This design was run with modified .lib files in place of the original ASAP7 PDK's. Gate delays, capacitances and power were changed (see the excerpt below), so these are not the results of the original ASAP7. The PDK's .lef, .gds and wire RC files are unchanged.

<file path="config.mk">
export PLATFORM = asap7
export DESIGN_NAME = branch_seq_decoder
export DESIGN_NICKNAME = d
export VERILOG_FILES = /design/src/rtl/branch_seq_decoder.sv
export SDC_FILE = /design/constraint.sdc
export NUM_CORES = 1
export LEC_CHECK = 0
export BC_NLDM_LIB_FILES = /design/modified/asap7sc7p5t_AO_RVT_FF_nldm_211120.lib /design/modified/asap7sc7p5t_INVBUF_RVT_FF_nldm_220122.lib /design/modified/asap7sc7p5t_OA_RVT_FF_nldm_211120.lib /design/modified/asap7sc7p5t_SIMPLE_RVT_FF_nldm_211120.lib /design/modified/asap7sc7p5t_SEQ_RVT_FF_nldm_220123.lib
export BUFFER_PORTS_ARGS = -buffer_cell BUFx2_ASAP7_75t_R
export CORE_MARGIN = 1
export CORE_UTILIZATION = 52
export CORNER = BC
export CTS_CLUSTER_DIAMETER = 30
export DETAILED_ROUTE_END_ITERATION = 12
export GPL_TIMING_DRIVEN = 0
export PLACE_DENSITY_LB_ADDON = 0.12
export SYNTH_ARGS = -nofsm -noshare
export SYNTH_HDL_FRONTEND = slang
export SYNTH_SLANG_ARGS = --single-unit
</file>
<file path="constraint.sdc">
# times in ps, capacitances in fF
create_clock -name clock -period 370 [get_ports clock]
set_input_delay 74 -clock clock [delete_from_list [all_inputs] [get_ports clock]]
set_output_delay 74 -clock clock [all_outputs]
set_load 3 [all_outputs]
</file>
<file path="src/rtl/branch_seq_decoder.sv">
// rtl/branch_seq_decoder.sv - multi-cycle branch sequencer driving the 33-bit control word and PC offset
module branch_seq_decoder #(
    parameter int DATA_WIDTH = 64,
    parameter int LINK_REG   = 30,
    parameter bit COND_EN    = 1'b1
) (
    input  logic                  clock,
    input  logic                  reset,
    input  logic                  start,
    input  logic [31:0]           I,
    input  logic [4:0]            status,
    input  logic                  alu_zero,
    output logic [32:0]           cw_IW,
    output logic [DATA_WIDTH-1:0] K,
    output logic                  busy,
    output logic                  done,
    output logic                  illegal
);

    typedef enum logic [1:0] {
        S_IDLE,
        S_LINK,
        S_TEST,
        S_EXEC
    } state_t;

    typedef enum logic [2:0] {
        OP_B,
        OP_BL,
        OP_BR,
        OP_CBZ,
        OP_CBNZ,
        OP_BCOND,
        OP_ILL
    } op_t;

    localparam logic [4:0] LINK_DA = LINK_REG[4:0];

    state_t      state_q, state_d;
    op_t         op_q, op_dec;
    logic [25:0] instr_q;
    logic        taken_q;

    // Flag bit 4 is reserved and never consulted.
    logic unused_status;
    assign unused_status = status[4];

    always_comb begin
        op_dec = OP_ILL;
        if (I[31:26] == 6'b000101) begin
            op_dec = OP_B;
        end else if (I[31:26] == 6'b100101) begin
            op_dec = OP_BL;
        end else if (I[31:24] == 8'b10110100) begin
            op_dec = OP_CBZ;
        end else if (I[31:24] == 8'b10110101) begin
            op_dec = OP_CBNZ;
        end else if (COND_EN && I[31:24] == 8'b01010100) begin
            op_dec = OP_BCOND;
        end else if (I[31:21] == 11'b11010110000) begin
            op_dec = OP_BR;
        end
    end

    always_comb begin
        state_d = state_q;
        case (state_q)
            S_IDLE: begin
                if (start) begin
                    case (op_dec)
                        OP_BL:           state_d = S_LINK;
                        OP_CBZ, OP_CBNZ: state_d = S_TEST;
                        default:         state_d = S_EXEC;
                    endcase
                end
            end
            S_LINK:  state_d = S_EXEC;
            S_TEST:  state_d = S_EXEC;
            default: state_d = S_IDLE;
        endcase
    end

    always_ff @(posedge clock) begin
        if (reset) begin
            state_q <= S_IDLE;
            op_q    <= OP_ILL;
            instr_q <= '0;
            taken_q <= 1'b0;
        end else begin
            state_q <= state_d;
            if (state_q == S_IDLE && start) begin
                op_q    <= op_dec;
                instr_q <= I[25:0];
            end
            if (state_q == S_TEST) begin
                taken_q <= (op_q == OP_CBZ) ? alu_zero : ~alu_zero;
            end
        end
    end

    function automatic logic cond_eval(input logic [3:0] cond, input logic [4:0] flags);
        logic z, n, c, v, r;
        z = flags[0];
        n = flags[1];
        c = flags[2];
        v = flags[3];
        case (cond[3:1])
            3'd0:    r = z;
            3'd1:    r = c;
            3'd2:    r = n;
            3'd3:    r = v;
            3'd4:    r = c & ~z;
            3'd5:    r = (n == v);
            3'd6:    r = ~z & (n == v);
            default: r = 1'b1;
        endcase
        // Odd codes invert their even partner, except 15 which is still "always".
        if (cond[0] && cond[3:1] != 3'd7) begin
            r = ~r;
        end
        return r;
    endfunction

    logic [DATA_WIDTH-1:0] k_imm26, k_imm19;
    assign k_imm26 = {{(DATA_WIDTH-28){instr_q[25]}}, instr_q[25:0], 2'b00};
    assign k_imm19 = {{(DATA_WIDTH-21){instr_q[23]}}, instr_q[23:5], 2'b00};

    always_comb begin
        K = '0;
        if (state_q != S_IDLE) begin
            case (op_q)
                OP_B, OP_BL:                 K = k_imm26;
                OP_CBZ, OP_CBNZ, OP_BCOND:   K = k_imm19;
                default:                     K = '0;
            endcase
        end
    end

    logic       alu_en, alu_bs, rf_b_en, rf_w, ram_en, ram_w, pc_en, pc_is, status_ld;
    logic [4:0] alu_fs, rf_sa, rf_sb, rf_da;
    logic [1:0] pc_fs, next_st;

    always_comb begin
        alu_en    = 1'b0;
        alu_bs    = 1'b0;
        alu_fs    = 5'b11111;
        rf_b_en   = 1'b0;
        rf_sa     = 5'd31;
        rf_sb     = 5'd31;
        rf_da     = 5'd31;
        rf_w      = 1'b0;
        ram_en    = 1'b0;
        ram_w     = 1'b0;
        pc_en     = 1'b0;
        pc_fs     = 2'b00;
        pc_is     = 1'b0;
        status_ld = 1'b0;
        next_st   = 2'b00;
        done      = 1'b0;
        illegal   = 1'b0;
        case (state_q)
            S_LINK: begin
                // PC+4 is driven onto the databus and captured as the return address.
                pc_en   = 1'b1;
                rf_da   = LINK_DA;
                rf_w    = 1'b1;
                next_st = 2'b01;
            end
            S_TEST: begin
                rf_sa   = instr_q[4:0];
                alu_fs  = 5'b01000;
                next_st = 2'b01;
            end
            S_EXEC: begin
                done = 1'b1;
                case (op_q)
                    OP_B, OP_BL: pc_fs = 2'b10;
                    OP_BR: begin
                        rf_sa = instr_q[9:5];
                        pc_fs = 2'b11;
                        pc_is = 1'b1;
                    end
                    OP_CBZ, OP_CBNZ: pc_fs = taken_q ? 2'b10 : 2'b01;
                    OP_BCOND: pc_fs = cond_eval(instr_q[3:0], status) ? 2'b10 : 2'b01;
                    default: begin
                        pc_fs   = 2'b01;
                        illegal = 1'b1;
                    end
                endcase
            end
            default: ;
        endcase
    end

    assign cw_IW = {alu_en, alu_bs, alu_fs, rf_b_en, rf_sa, rf_sb, rf_da, rf_w,
                    ram_en, ram_w, pc_en, pc_fs, pc_is, status_ld, next_st};
    assign busy  = (state_q != S_IDLE);

endmodule

</file>
<file path="asap7_excerpts/config.mk">
# Some lines of asap7/config.mk
# A value set with ?= is a default, which the design's own settings replace.
export DONT_USE_CELLS          = *x1p*_ASAP7* *xp*_ASAP7*
export DONT_USE_CELLS          += SDF* ICG*
export PLACE_DENSITY ?= 0.60
export MIN_ROUTING_LAYER       ?= M2
export MIN_CLK_ROUTING_LAYER   ?= M4
export MAX_ROUTING_LAYER       ?= M7
</file>
<file path="asap7_excerpts/tech.lef">
# Some lines of asap7/lef/asap7_tech_1x_201209.lef
LAYER M2
  TYPE ROUTING ;
  DIRECTION HORIZONTAL ;
  WIDTH 0.018 ;
  PITCH 0.045 0.036 ;
END M2
LAYER M3
  TYPE ROUTING ;
  DIRECTION VERTICAL ;
  PITCH 0.036 ;
  WIDTH 0.018 ;
END M3
LAYER M4
  TYPE ROUTING ;
  DIRECTION HORIZONTAL ;
  PITCH 0.048 ;
  WIDTH 0.024 ;
END M4
LAYER M5
  TYPE ROUTING ;
  DIRECTION VERTICAL ;
  PITCH 0.048 ;
  WIDTH 0.024 ;
END M5
LAYER M6
  TYPE ROUTING ;
  DIRECTION HORIZONTAL ;
  PITCH 0.064 ;
  WIDTH 0.032 ;
END M6
LAYER M7
  TYPE ROUTING ;
  DIRECTION VERTICAL ;
  PITCH 0.064 ;
  WIDTH 0.032 ;
  TYPE ROUTING ;
  DIRECTION VERTICAL ;
END M7
# Some lines of asap7/lef/asap7sc7p5t_28_R_1x_220121a.lef
SITE asap7sc7p5t
  CLASS CORE ;
  SIZE 0.054 BY 0.270 ;
END asap7sc7p5t
</file>
<file path="asap7_excerpts/setRC.tcl">
# Some lines of asap7/setRC.tcl
# Resistance in kohm and capacitance in fF, per um of wire. Final timing uses extracted values instead.
set_layer_rc -layer M2 -resistance 4.62311E-02 -capacitance 1.84542E-01
set_layer_rc -layer M3 -resistance 3.63251E-02 -capacitance 1.53955E-01
set_layer_rc -layer M4 -resistance 2.03083E-02 -capacitance 1.89434E-01
set_layer_rc -layer M5 -resistance 1.93005E-02 -capacitance 1.71593E-01
set_layer_rc -layer M6 -resistance 1.18619E-02 -capacitance 1.76146E-01
set_layer_rc -layer M7 -resistance 1.25311E-02 -capacitance 1.47030E-01
set_wire_rc -signal -resistance 3.23151E-02 -capacitance 1.73323E-01
set_wire_rc -clock -resistance 5.13971E-02 -capacitance 1.44549E-01
</file>
<file path="asap7_excerpts/modified/cells.lib">
/* modified .lib: these are not the original PDK's values */
/* Excerpt of the modified library that the flow read. Cells: for some kinds of gate, the type with
   the most total area after synthesis (run 1). Some cells of the worst setup path after synthesis
   (run 1) are included. Some of that path's arcs have their delay table, with only the index points
   near the path's slews and loads. The other tables are samples, cut to their first index points.
   Units and nominal conditions, the same in each file, are given once. Other cells, attributes and
   tables are omitted. */
/* /design/modified/asap7sc7p5t_AO_RVT_FF_nldm_211120.lib (modified) */
library (asap7sc7p5t_AO_RVT_FF_nldm_211120) {
  delay_model : table_lookup;
  capacitive_load_unit (1,ff);
  leakage_power_unit : "1pW";
  time_unit : "1ps";
  voltage_unit : "1V";
  nom_voltage : 0.77;
  lu_table_template (delay_template_7x7_x1) {
    variable_1 : input_net_transition;
    variable_2 : total_output_net_capacitance;
  }
  cell (AOI22x1_ASAP7_75t_R) {
    area : 0.1458;
    leakage_power () {
      value : 168.103;
    }
    pin (Y) {
      direction : output;
      function : "(!A1 * !B1) + (!A1 * !B2) + (!A2 * !B1) + (!A2 * !B2)";
      timing () {
        related_pin : "A1";
        timing_sense : negative_unate;
        timing_type : combinational;
        cell_rise (delay_template_7x7_x1) {
          index_1 ("5, 10");
          index_2 ("0.72, 1.44");
          values ( \
            "6.70215, 8.12513", \
            "7.84897, 9.26505" \
          );
        }
      }
    }
    pin (A1) {
      direction : input;
      capacitance : 0.863215;
      rise_capacitance : 0.863215;
      fall_capacitance : 0.850982;
    }
    pin (A2) {
      direction : input;
      capacitance : 0.961171;
      rise_capacitance : 0.961171;
      fall_capacitance : 0.960862;
    }
    pin (B1) {
      direction : input;
      capacitance : 0.794297;
      rise_capacitance : 0.793771;
      fall_capacitance : 0.794297;
    }
    pin (B2) {
      direction : input;
      capacitance : 0.898963;
      rise_capacitance : 0.888444;
      fall_capacitance : 0.898963;
    }
  }
}
/* /design/modified/asap7sc7p5t_INVBUF_RVT_FF_nldm_220122.lib (modified) */
library (asap7sc7p5t_INVBUF_RVT_FF_nldm_211120) {
  lu_table_template (delay_template_7x7_x1) {
    variable_1 : input_net_transition;
    variable_2 : total_output_net_capacitance;
  }
  power_lut_template (power_template_7x7_x1) {
    variable_1 : input_transition_time;
    variable_2 : total_output_net_capacitance;
  }
  cell (BUFx2_ASAP7_75t_R) {
    area : 0.0729;
    leakage_power () {
      value : 187.874;
    }
    pin (Y) {
      direction : output;
      function : "A";
      internal_power () {
        related_pin : "A";
        rise_power (power_template_7x7_x1) {
          index_1 ("5, 10, 20");
          index_2 ("1.44, 2.88, 5.76");
          values ( \
            "0.180246, 0.188471, 0.197202", \
            "0.17485, 0.182013, 0.190324", \
            "0.17027, 0.175274, 0.179726" \
          );
        }
      }
    }
    pin (A) {
      direction : input;
      capacitance : 0.461634;
      rise_capacitance : 0.461634;
      fall_capacitance : 0.461365;
    }
  }
  cell (BUFx3_ASAP7_75t_R) {
    area : 0.08748;
    pin (Y) {
      direction : output;
      function : "A";
      timing () {
        related_pin : "A";
        timing_sense : positive_unate;
        timing_type : combinational;
        cell_fall (delay_template_7x7_x1) {
          index_1 ("5, 10");
          index_2 ("2.88, 5.76, 11.52");
          values ( \
            "11.1664, 13.3667, 17.2528", \
            "12.4746, 14.6694, 18.5571" \
          );
        }
      }
    }
    pin (A) {
      direction : input;
      capacitance : 0.55481;
      rise_capacitance : 0.554693;
      fall_capacitance : 0.55481;
    }
  }
  cell (INVx1_ASAP7_75t_R) {
    area : 0.04374;
    leakage_power () {
      value : 68.1679;
    }
    pin (Y) {
      direction : output;
      function : "!A";
      timing () {
        related_pin : "A";
        timing_sense : negative_unate;
        timing_type : combinational;
        cell_rise (delay_template_7x7_x1) {
          index_1 ("5, 10, 20");
          index_2 ("0.72, 1.44, 2.88");
          values ( \
            "5.40546, 7.46082, 11.4855", \
            "6.94372, 9.21103, 13.2176", \
            "9.12066, 12.1323, 16.878" \
          );
        }
      }
    }
    pin (A) {
      direction : input;
      capacitance : 0.587996;
      rise_capacitance : 0.587963;
      fall_capacitance : 0.587996;
    }
  }
}
/* /design/modified/asap7sc7p5t_OA_RVT_FF_nldm_211120.lib (modified) */
library (asap7sc7p5t_OA_RVT_FF_nldm_211120) {
  lu_table_template (delay_template_7x7_x1) {
    variable_1 : input_net_transition;
    variable_2 : total_output_net_capacitance;
  }
  power_lut_template (power_template_7x7_x1) {
    variable_1 : input_transition_time;
    variable_2 : total_output_net_capacitance;
  }
  cell (OA211x2_ASAP7_75t_R) {
    area : 0.11664;
    leakage_power () {
      value : 161.509;
    }
    pin (Y) {
      direction : output;
      function : "(A1 * B * C) + (A2 * B * C)";
      timing () {
        related_pin : "A1";
        timing_sense : positive_unate;
        timing_type : combinational;
        cell_fall (delay_template_7x7_x1) {
          index_1 ("5, 10");
          index_2 ("1.44, 2.88");
          values ( \
            "14.3003, 16.0822", \
            "14.9645, 16.755" \
          );
        }
      }
      internal_power () {
        related_pin : "C";
        when : "(!A1 * A2 * B)";
        rise_power (power_template_7x7_x1) {
          index_1 ("5, 10, 20");
          index_2 ("1.44, 2.88");
          values ( \
            "0.193497, 0.198555", \
            "0.191702, 0.19659", \
            "0.189475, 0.193604" \
          );
        }
      }
    }
    pin (A1) {
      direction : input;
      capacitance : 0.38964;
      rise_capacitance : 0.38638;
      fall_capacitance : 0.38964;
    }
    pin (A2) {
      direction : input;
      capacitance : 0.410702;
      rise_capacitance : 0.410448;
      fall_capacitance : 0.410702;
    }
    pin (B) {
      direction : input;
      capacitance : 0.314652;
      rise_capacitance : 0.314652;
      fall_capacitance : 0.30981;
    }
    pin (C) {
      direction : input;
      capacitance : 0.322028;
      rise_capacitance : 0.322028;
      fall_capacitance : 0.316182;
    }
  }
}
/* /design/modified/asap7sc7p5t_SIMPLE_RVT_FF_nldm_211120.lib (modified) */
library (asap7sc7p5t_SIMPLE_RVT_FF_nldm_250407) {
  lu_table_template (delay_template_7x7) {
    variable_1 : input_net_transition;
    variable_2 : total_output_net_capacitance;
  }
  cell (AND2x2_ASAP7_75t_R) {
    area : 0.08748;
    cell_leakage_power : 206.54;
    leakage_power () {
      value : 206.54;
    }
    pin (Y) {
      direction : output;
      function : "(A * B)";
    }
    pin (A) {
      direction : input;
      capacitance : 0.52594;
      rise_capacitance : 0.52594;
      fall_capacitance : 0.515439;
    }
    pin (B) {
      direction : input;
      capacitance : 0.53662;
      rise_capacitance : 0.535809;
      fall_capacitance : 0.53662;
    }
  }
  cell (AND4x1_ASAP7_75t_R) {
    area : 0.10206;
    pin (Y) {
      direction : output;
      function : "(A * B * C * D)";
      timing () {
        related_pin : "C";
        timing_sense : positive_unate;
        timing_type : combinational;
        cell_rise (delay_template_7x7) {
          index_1 ("5, 10");
          index_2 ("0.72, 1.44");
          values ( \
            "17.407, 19.7733", \
            "18.0234, 20.3918" \
          );
        }
      }
    }
    pin (A) {
      direction : input;
      capacitance : 0.611559;
      rise_capacitance : 0.610441;
      fall_capacitance : 0.611559;
    }
    pin (B) {
      direction : input;
      capacitance : 0.570889;
      rise_capacitance : 0.570889;
      fall_capacitance : 0.561084;
    }
    pin (C) {
      direction : input;
      capacitance : 0.569263;
      rise_capacitance : 0.569263;
      fall_capacitance : 0.558588;
    }
    pin (D) {
      direction : input;
      capacitance : 0.585952;
      rise_capacitance : 0.585952;
      fall_capacitance : 0.574599;
    }
  }
  cell (NAND2x1_ASAP7_75t_R) {
    area : 0.08748;
    cell_leakage_power : 135.822;
    leakage_power () {
      value : 135.822;
    }
    pin (Y) {
      direction : output;
      function : "(!A) + (!B)";
      timing () {
        related_pin : "A";
        timing_sense : negative_unate;
        timing_type : combinational;
        cell_rise (delay_template_7x7) {
          index_1 ("5, 10, 20");
          index_2 ("0.72, 1.44");
          values ( \
            "6.1264, 7.70819", \
            "7.42124, 9.01248", \
            "9.7125, 11.6058" \
          );
        }
      }
    }
    pin (A) {
      direction : input;
      capacitance : 0.960292;
      rise_capacitance : 0.960292;
      fall_capacitance : 0.930326;
    }
    pin (B) {
      direction : input;
      capacitance : 0.961689;
      rise_capacitance : 0.960257;
      fall_capacitance : 0.961689;
    }
  }
  cell (NOR2x1_ASAP7_75t_R) {
    area : 0.08748;
    cell_leakage_power : 103.673;
    leakage_power () {
      value : 103.673;
    }
    pin (Y) {
      direction : output;
      function : "(!A * !B)";
    }
    pin (A) {
      direction : input;
      capacitance : 0.784397;
      rise_capacitance : 0.75798;
      fall_capacitance : 0.784397;
    }
    pin (B) {
      direction : input;
      capacitance : 0.795017;
      rise_capacitance : 0.795017;
      fall_capacitance : 0.793606;
    }
  }
  cell (NOR3x1_ASAP7_75t_R) {
    area : 0.16038;
    pin (Y) {
      direction : output;
      function : "(!A * !B * !C)";
      timing () {
        related_pin : "C";
        timing_sense : negative_unate;
        timing_type : combinational;
        cell_fall (delay_template_7x7) {
          index_1 ("5, 10");
          index_2 ("0.72, 1.44, 2.88");
          values ( \
            "6.91092, 8.27492, 10.8836", \
            "7.99737, 9.37298, 11.9936" \
          );
        }
      }
    }
    pin (A) {
      direction : input;
      capacitance : 1.03337;
      rise_capacitance : 1.03337;
      fall_capacitance : 1.02997;
    }
    pin (B) {
      direction : input;
      capacitance : 1.00547;
      rise_capacitance : 0.969998;
      fall_capacitance : 1.00547;
    }
    pin (C) {
      direction : input;
      capacitance : 0.977184;
      rise_capacitance : 0.93785;
      fall_capacitance : 0.977184;
    }
  }
  cell (OR2x2_ASAP7_75t_R) {
    area : 0.08748;
    pin (Y) {
      direction : output;
      function : "(A) + (B)";
      timing () {
        related_pin : "B";
        timing_sense : positive_unate;
        timing_type : combinational;
        cell_rise (delay_template_7x7) {
          index_1 ("5, 10");
          index_2 ("1.44, 2.88");
          values ( \
            "13.5232, 15.8733", \
            "15.043, 17.3886" \
          );
        }
      }
    }
    pin (A) {
      direction : input;
      capacitance : 0.493742;
      rise_capacitance : 0.482899;
      fall_capacitance : 0.493742;
    }
    pin (B) {
      direction : input;
      capacitance : 0.491956;
      rise_capacitance : 0.491956;
      fall_capacitance : 0.491465;
    }
  }
  cell (OR3x1_ASAP7_75t_R) {
    area : 0.08748;
    cell_leakage_power : 143.429;
    leakage_power () {
      value : 143.429;
    }
    pin (Y) {
      direction : output;
      function : "(A) + (B) + (C)";
    }
    pin (A) {
      direction : input;
      capacitance : 0.562178;
      rise_capacitance : 0.562178;
      fall_capacitance : 0.561122;
    }
    pin (B) {
      direction : input;
      capacitance : 0.527341;
      rise_capacitance : 0.517256;
      fall_capacitance : 0.527341;
    }
    pin (C) {
      direction : input;
      capacitance : 0.55579;
      rise_capacitance : 0.54452;
      fall_capacitance : 0.55579;
    }
  }
  cell (TIEHIx1_ASAP7_75t_R) {
    area : 0.04374;
    cell_leakage_power : 2.29184;
    leakage_power () {
      value : 2.29184;
    }
    pin (H) {
      direction : output;
      function : "1";
    }
  }
  cell (XOR2x2_ASAP7_75t_R) {
    area : 0.16038;
    cell_leakage_power : 225.54;
    leakage_power () {
      value : 225.54;
    }
    pin (Y) {
      direction : output;
      function : "(A * !B) + (!A * B)";
      timing () {
        related_pin : "A";
        timing_sense : non_unate;
        timing_type : combinational;
        cell_rise (delay_template_7x7) {
          index_1 ("5, 10");
          index_2 ("1.44, 2.88");
          values ( \
            "20.6544, 22.966", \
            "21.9664, 24.2817" \
          );
        }
      }
    }
    pin (A) {
      direction : input;
      capacitance : 0.806619;
      rise_capacitance : 0.744162;
      fall_capacitance : 0.806619;
    }
    pin (B) {
      direction : input;
      capacitance : 0.876209;
      rise_capacitance : 0.876209;
      fall_capacitance : 0.870912;
    }
  }
}
/* /design/modified/asap7sc7p5t_SEQ_RVT_FF_nldm_220123.lib (modified) */
library (asap7sc7p5t_SEQ_RVT_FF_nldm_220123) {
  lu_table_template (delay_template_7x7) {
    variable_1 : input_net_transition;
    variable_2 : total_output_net_capacitance;
  }
  power_lut_template (passive_power_template_7x1) {
    variable_1 : input_transition_time;
  }
  cell (DFFHQNx1_ASAP7_75t_R) {
    area : 0.2916;
    leakage_power () {
      value : 213.991;
    }
    pin (QN) {
      direction : output;
      function : "IQN";
      timing () {
        related_pin : "CLK";
        timing_sense : non_unate;
        timing_type : rising_edge;
        cell_rise (delay_template_7x7) {
          index_1 ("5, 10");
          index_2 ("0.72, 1.44, 2.88");
          values ( \
            "21.6031, 23.7352, 27.2211", \
            "22.6098, 24.7164, 28.2062" \
          );
        }
      }
    }
    pin (CLK) {
      direction : input;
      capacitance : 0.51679;
      rise_capacitance : 0.512275;
      fall_capacitance : 0.51679;
      internal_power () {
        when : "(!D * !QN)";
        fall_power (passive_power_template_7x1) {
          index_1 ("5, 10, 20");
          values ( \
            "0.503657, 0.499592, 0.495973" \
          );
        }
      }
    }
    pin (D) {
      direction : input;
      capacitance : 0.615136;
      rise_capacitance : 0.615136;
      fall_capacitance : 0.613063;
    }
    ff (IQN,IQNN) {
      clocked_on : "CLK";
      next_state : "!D";
    }
  }
}
</file>
The following results are with the modified .lib, not the original.
* The excerpt's cells in the synthesized netlist (run 1)
Cells by type:
- DFFHQNx1 | number 32, total area 9.331 µm²
- BUFx2 | number 101, total area 7.363 µm²
- OA211x2 | number 34, total area 3.966 µm²
- NAND2x1 | number 31, total area 2.712 µm²
- AND2x2 | number 22, total area 1.925 µm²
- NOR2x1 | number 12, total area 1.050 µm²
- INVx1 | number 23, total area 1.006 µm²
- AOI22x1 | number 5, total area 0.729 µm²
- BUFx3 | number 6, total area 0.525 µm²
- OR3x1 | number 6, total area 0.525 µm²
- XOR2x2 | number 2, total area 0.321 µm²
- OR2x2 | number 3, total area 0.262 µm²
- AND4x1 | number 2, total area 0.204 µm²
- NOR3x1 | number 1, total area 0.160 µm²
- TIEHIx1 | number 1, total area 0.044 µm²
- types not in the excerpt (15) | number 59, total area 7.028 µm²
- total | number 340, total area 37.150 µm²

* Worst setup path after synthesis (run 1), arc by arc
No wires, ideal clock.
Launch: kind in2out, input arrival 74.0 ps
Arc by arc:
- INVx1 | pins A to Y, edge in and out fall to rise, input transition 0.0 ps, load capacitance 0.57 fF, arc delay 3.5 ps
- AND4x1 | pins C to Y, edge in and out rise to rise, input transition 4.3 ps, load capacitance 0.49 fF, arc delay 16.6 ps
- OR2x2 | pins B to Y, edge in and out rise to rise, input transition 7.5 ps, load capacitance 1.35 fF, arc delay 14.1 ps
- NOR3x1 | pins C to Y, edge in and out rise to fall, input transition 7.7 ps, load capacitance 0.43 fF, arc delay 6.9 ps
- OA33x2 | pins B2 to Y, edge in and out fall to fall, input transition 8.0 ps, load capacitance 1.28 fF, arc delay 16.6 ps
- OA211x2 | pins A1 to Y, edge in and out fall to fall, input transition 7.4 ps, load capacitance 0.55 fF, arc delay 13.5 ps
- BUFx3 | pins A to Y, edge in and out fall to fall, input transition 5.8 ps, load capacitance 3.00 fF, arc delay 11.5 ps
End of the path: data arrival time 156.7 ps, required time 296.0 ps, slack 139.3 ps

The following results are with the modified .lib, not the original.
==> results of run 1 <==
[layout make-up]
cell class | instances | area (um2) | area share, %
plain buffers | 110 | 8.325 | 16.94
clock buffers | 8 | 0.6853 | 1.395
inverters | 25 | 1.123 | 2.285
multi-input cells | 171 | 18.28 | 37.21
flip-flops and latches | 32 | 9.331 | 18.99
well taps | 62 | 1.808 | 3.680
tie cells | 19 | 0.8311 | 1.691
repair buffers | 120 | 8.748 | 17.80
[power breakdown]
group	switching (W)	internal, W
Combinational	0.0000644	0.0000586
Sequential	0.0000126	0.000102
Clock	0.0000429	0.0000302
[worst max-delay path, delay by kind of cell, from the launching register on]
kind                   cells  cell delay [ps]
buffers and inverters      5               61
AOI/OAI and AO/OA          2               36
and+or+nand+nor            2               38
DFF                        1               23
[cells in the mapped netlist]
| library cell | count |
|---|---|
| BUFx2 | 101 |
| OA211x2 | 34 |
| DFFHQNx1 | 32 |
| NAND2x1 | 31 |
| INVx1 | 23 |
| AND2x2 | 22 |
| OAI22x1 | 18 |
| NOR2x1 | 12 |
| OA21x2 | 12 |
| AO21x1 | 8 |
| BUFx3 | 6 |
| OR3x1 | 6 |
| AOI22x1 | 5 |
| OR4x1 | 4 |
| AO221x1 | 3 |
| BUFx6f | 3 |
| OR2x2 | 3 |
| AND4x1 | 2 |
| AOI21x1 | 2 |
| INVx2 | 2 |
| XOR2x2 | 2 |
| AOI211x1 | 1 |
| NAND2x2 | 1 |
| NOR3x1 | 1 |
| OA33x2 | 1 |
| OAI21x1 | 1 |
| OR3x2 | 1 |
| OR5x1 | 1 |
| TIEHIx1 | 1 |
| TIELOx1 | 1 |
[through the flow]
| stage | setup WS, ps | util [%] | area (um2) | cells |
|---|---|---|---|---|
| CTS | 100.2 | 69.69 | 49.13 | 547 |
| detailed placement | 112.3 | 68.71 | 48.45 | 539 |
| floorplan | 139.3 | - | 37.89 | 357 |
| global placement | 113.2 | 68.71 | 48.45 | 539 |
| global route | 88.01 | 69.69 | 49.13 | 547 |
| finish | 97.70 | 69.69 | 49.13 | 547 |
[worst paths after layout]
path | end | slack [ps] | cells past startpoint
setup / recovery | K[30] | 98 | 9
hold / removal | op_q[0]$_SDFFE_PP0P_ | 37 | 2
setup reg to reg | instr_q[10]$_SDFFE_PP0P_ | 246 | 7
hold reg to reg | op_q[0]$_SDFFE_PP0P_ | 37 | 2
[metal layers]
| layer | vias up | global-route usage (%) | part of all wire [%] |
|---|---|---|---|
| M1 | 1326 | - | - |
| M2 | 1582 | 19.91 | 35 |
| M3 | 235 | 18.23 | 45 |
| M4 | 92 | 4.519 | 12 |
| M5 | 0 | 4.589 | 7.8 |
| M6 | 0 | 0 | 0 |
| M7 | - | 0 | 0 |
[flip-flops by register name, summed over array words and instances (netlist names)]
| name | count |
|---|---|
| taken_q | 1 |
| state_q | 2 |
| instr_q | 26 |
| op_q | 3 |
[cell families after synthesis]
family | share of synthesized area [%]
xor+xnor | 0.8634
flops | 25.12
compound gates | 27.86
buf+inv | 25.43
other cells | 0.2355
simple gates | 20.49
==> flow_summary.json, run 1 <==
{
  "start_kind": "register",
  "powerDensity_nw_per_um2": 6317,
  "crit_fanout": 37,
  "arrival_ps": 198,
  "drt-vias-per-instance": 5.914,
  "syn_area_um2": 37.15,
  "drc": 0,
  "finalPower_w": 0.0003104,
  "die_y_um": 10.45,
  "syn_to_final_growth_pct": 32.26,
  "finalCritPeriodShare_pct": 73.59,
  "cts_buffer_depth": 2,
  "clk_latency_ps": 28,
  "crit_type": "register to primary output",
  "grt_pass1_wl_um": 1379,
  "reg2reg_from": "state_q[0]$_SDFFE_PP0P_",
  "cap_violations": 0,
  "gp_congestion": 0.5321,
  "port_buffers": 120,
  "m2_length_um": 298,
  "max_stage_delay_ps": 26,
  "finalMaxSlewViolations": 0,
  "relSlewSlack_pct": 85.17,
  "die_x_um": 10.45,
  "tritoncts": "built",
  "startpoint": "op_q[2]$_SDFFE_PP1P_",
  "skew_ps": 1.952,
  "synth_top_area_share_pct": 25.12,
  "wl_per_cell_um": 1.572,
  "timing.fmax_mhz": 3672,
  "end_kind": "primary output",
  "drive_above_1_share_pct": 65.15,
  "yosys.area.top_type": "DFFHQNx1",
  "cellLeakagePower_nw": 62.98,
  "outcome": "finished, final reports clean",
  "routed-wl-m3_um": 390,
  "first_pass_iters": 3,
  "final_common_cell": "BUFx2",
  "m4_length_um": 103,
  "pin_count": 141,
  "root_buffer": "BUFx2",
  "num_rows": 31,
  "drt_iter0_drc": 84,
  "ir_worst_vdd_mv": 1.800,
  "min_path_type": "register to register",
  "ys_warn_count": 1,
  "cts_setup_buffers": 0,
  "fillers": 460,
  "path_clk_slew_ps": 18,
  "final_cell_mix": "226 x BUFx2, 34 x OA211x2, 32 x DFFHQNx1",
  "core_um2": 70.51,
  "syn_area_per_cell_um2": 0.1093,
  "cts_sinks": 32,
  "antenna_cells": 0,
  "crit_chain": "BUFx3, INVx2, OR3x1, OA21x2, BUFx6f, NOR2x1, OA21x2, BUFx2, BUFx2",
  "worstMarginPinSlew_ps": 47.44,
  "grt_overflow_total": 0,
  "hold_violations": 0,
  "ctsResizeCount": 0,
  "nets": 525,
  "rsz0062_at_grt": "no",
  "htree_levels": 2,
  "wirelength_um": 860,
  "ant_nets": 0,
  "cts_made_buffers": 5,
  "setup_viol": 0,
  "hpwl_um": 693.3,
  "hp-start": "op_q[0]$_SDFFE_PP0P_",
  "grt_pass1_vias": 3063,
  "start_util_pct": 52.69,
  "synth-seq-area-share_pct": 25.12,
  "syn-instance-count": 340,
  "tns_ps": 0,
  "synth_cell_types": 30,
  "required_ps": 296,
  "critPathSlowestCell": "OA21x2",
  "vias": 3235,
  "grt_usage_pct": 9.606,
  "ys_seq_elements": 32,
  "grt_max_degree": 38,
  "synth_area_leaders": "DFFHQNx1 25%, BUFx2 20%, OA211x2 11%",
  "whs_ps": 36.85,
  "layout_min_cycle_time_ps": 272.3,
  "holdBufCountCts": 0,
  "dieArea_um2": 109.2
}
No activity file was read; power rests on OpenSTA's default activity.
==> inputs of run 2 (changes only) <==
--- a/config.mk
+++ b/config.mk
@@ -8,7 +8,7 @@
 export BC_NLDM_LIB_FILES = /design/modified/asap7sc7p5t_AO_RVT_FF_nldm_211120.lib /design/modified/asap7sc7p5t_INVBUF_RVT_FF_nldm_220122.lib /design/modified/asap7sc7p5t_OA_RVT_FF_nldm_211120.lib /design/modified/asap7sc7p5t_SIMPLE_RVT_FF_nldm_211120.lib /design/modified/asap7sc7p5t_SEQ_RVT_FF_nldm_220123.lib
 export BUFFER_PORTS_ARGS = -buffer_cell BUFx2_ASAP7_75t_R
 export CORE_MARGIN = 1
-export CORE_UTILIZATION = 52
+export CORE_UTILIZATION = 48
 export CORNER = BC
 export CTS_CLUSTER_DIAMETER = 30
 export DETAILED_ROUTE_END_ITERATION = 12
==> constraint.sdc (replaced) <==
# times in ps, capacitances in fF
create_clock -name clock -period 270 [get_ports clock]
set_input_delay 54 -clock clock [delete_from_list [all_inputs] [get_ports clock]]
set_output_delay 54 -clock clock [all_outputs]
set_load 3 [all_outputs]
The following results are with the modified .lib, not the original.
==> flow_summary.json, run 2 (synthesis results as in run 1) <==
{
  "top_register": "instr_q",
  "max_stage_delay_ps": 25,
  "die_x_um": 10.80,
  "setup_viol": 0,
  "m2_length_um": 324,
  "crit_family": "buffers and inverters",
  "pin_count": 141,
  "drive_above_1_share_pct": 65.08,
  "crit_fanout": 37,
  "tritoncts": "built",
  "dp_cells": 541,
  "grt_pass1_vias": 3090,
  "die_y_um": 10.80,
  "start_util_pct": 49.15,
  "gp_congestion": 0.5494,
  "powerDensity_nw_per_um2": 8390,
  "end_kind": "primary output",
  "hpwl_um": 713.6,
  "tns_ps": 0,
  "arrival_ps": 199,
  "min_path_type": "input pin to register",
  "crit_type": "register to primary output",
  "swShare_pct": 40.00,
  "cts_made_buffers": 5,
  "clk_latency_ps": 29,
  "first_pass_iters": 4,
  "vias": 3298,
  "rsz0062_at_grt": "no",
  "nets": 525,
  "outcome": "finished, final reports clean",
  "fin_util_pct": 64.87,
  "htree_levels": 2,
  "top_regs": "instr_q (26), op_q (3), state_q (2)",
  "wirelength_um": 880,
  "relSlewSlack_pct": 83.88,
  "final_cell_mix": "226 x BUFx2, 34 x OA211x2, 32 x DFFHQNx1",
  "p_sw_w": 0.0001646,
  "whs_ps": 32.77,
  "p_clk_share_pct": 20.8,
  "final_common_cell": "BUFx2",
  "port_buffers": 120,
  "wl_per_cell_um": 1.606,
  "worstPathBufferInverterCount": 5,
  "drt_iter0_drc": 54,
  "hold_violations": 0,
  "seqPwrFrac_pct": 38.1,
  "ant_nets": 0,
  "layout_min_cycle_time_ps": 252.9,
  "routed-wl-m3_um": 372,
  "drc": 0,
  "crit_chain": "BUFx3, INVx2, OR3x1, OA21x2, BUFx6f, NOR2x1, OA21x2, BUFx2, BUFx2",
  "antenna_cells": 0,
  "final_cells": 548,
  "dieArea_um2": 116.6,
  "worstMarginPinSlew_ps": 51.58,
  "ctsResizeCount": 0,
  "finalCritPeriodShare_pct": 93.66,
  "critPathSlowestCell": "OR3x1",
  "grt_overflow_total": 0,
  "timing.fmax_mhz": 3954,
  "design_area_um2": 49.03,
  "ir_worst_vdd_mv": 2.627,
  "holdBufCountCts": 0,
  "skew_ps": 2.293,
  "combinationalPowerShare_pct": 41.1,
  "largest_reg_flops": 26,
  "drt-vias-per-instance": 6.018,
  "grt_usage_pct": 9.139,
  "m4_length_um": 120,
  "post_dp_cell_area_um2": 48.51,
  "grt_pass1_wl_um": 1366,
  "cap_violations": 0,
  "core_um2": 75.58,
  "path_clk_slew_ps": 18,
  "start_kind": "register",
  "grt_max_degree": 38,
  "root_buffer": "BUFx2",
  "finalMaxSlewViolations": 0,
  "syn_to_final_growth_pct": 31.99,
  "cellLeakagePower_nw": 62.66,
  "cts_buffer_depth": 2,
  "cts_sinks": 32,
  "power.internal_w": 0.0002468,
  "cts_setup_buffers": 0,
  "num_rows": 32,
  "required_ps": 216
}
-- run 2: cell types whose count changed in the layout (fill, tap and decap cells not counted), sizes merged --
cell,delta
INV,+1
BUF,-2
-- run 2: metal layers --
layer / GRT usage (%) / vias to the layer above / part of all wire, %
M1: - / 1325 / -
M2: 19.61 / 1650 / 37
M5: 3.815 / 0 / 7.2
M3: 16.84 / 248 / 42
M6: 0 / 0 / 0
M7: 0 / - / 0
M4: 4.706 / 75 / 14
-- run 2: layout make-up --
class                   instances  area, um2
plain buffers                 110      8.325
clock buffers                   6     0.4520
clock inverters                 1    0.07290
fillers                       486      26.55
inverters                      25      1.123
multi-input cells             171      18.28
flip-flops and latches         32      9.331
well taps                      64      1.866
tie cells                      19     0.8311
repair buffers                120      8.748
-- run 2: final timing paths --
check                           slack (ps)                       end  cells after the start               startpoint
worst max-delay path                    17                     K[30]                      9     op_q[2]$_SDFFE_PP1P_
worst min-delay path                    33      op_q[0]$_SDFFE_PP0P_                      2                    reset
worst max register to register         143  instr_q[15]$_SDFFE_PP0P_                      7  state_q[0]$_SDFFE_PP0P_
worst min register to register          37      op_q[0]$_SDFFE_PP0P_                      2     op_q[0]$_SDFFE_PP0P_
-- run 2: power by group through the flow --
stage | combinational [W] | clock, W | sequential (W)
6_report | 0.000169 | 0.0000857 | 0.000157
4_1_cts | 0.000169 | 0.0000873 | 0.000157
3_3_place_gp | 0.000167 | 0 | 0.000161
2_1_floorplan | 0.000130 | 0 | 0.000158
5_1_grt | 0.000178 | 0.0000912 | 0.000158
3_5_place_dp | 0.000169 | 0 | 0.000161
-- run 2: metrics by stage --
| step | power, W | setup slack, ps |
|---|---|---|
| 4_1_cts | 0.0004132 | 19.81 |
| 3_5_place_dp | 0.0003296 | 51.83 |
| 2_1_floorplan | 0.0002880 | 73.69 |
| 3_3_place_gp | 0.0003276 | 51.72 |
| 6_report | 0.0004114 | 17.11 |
| 5_1_grt | 0.0004272 | 9.357 |
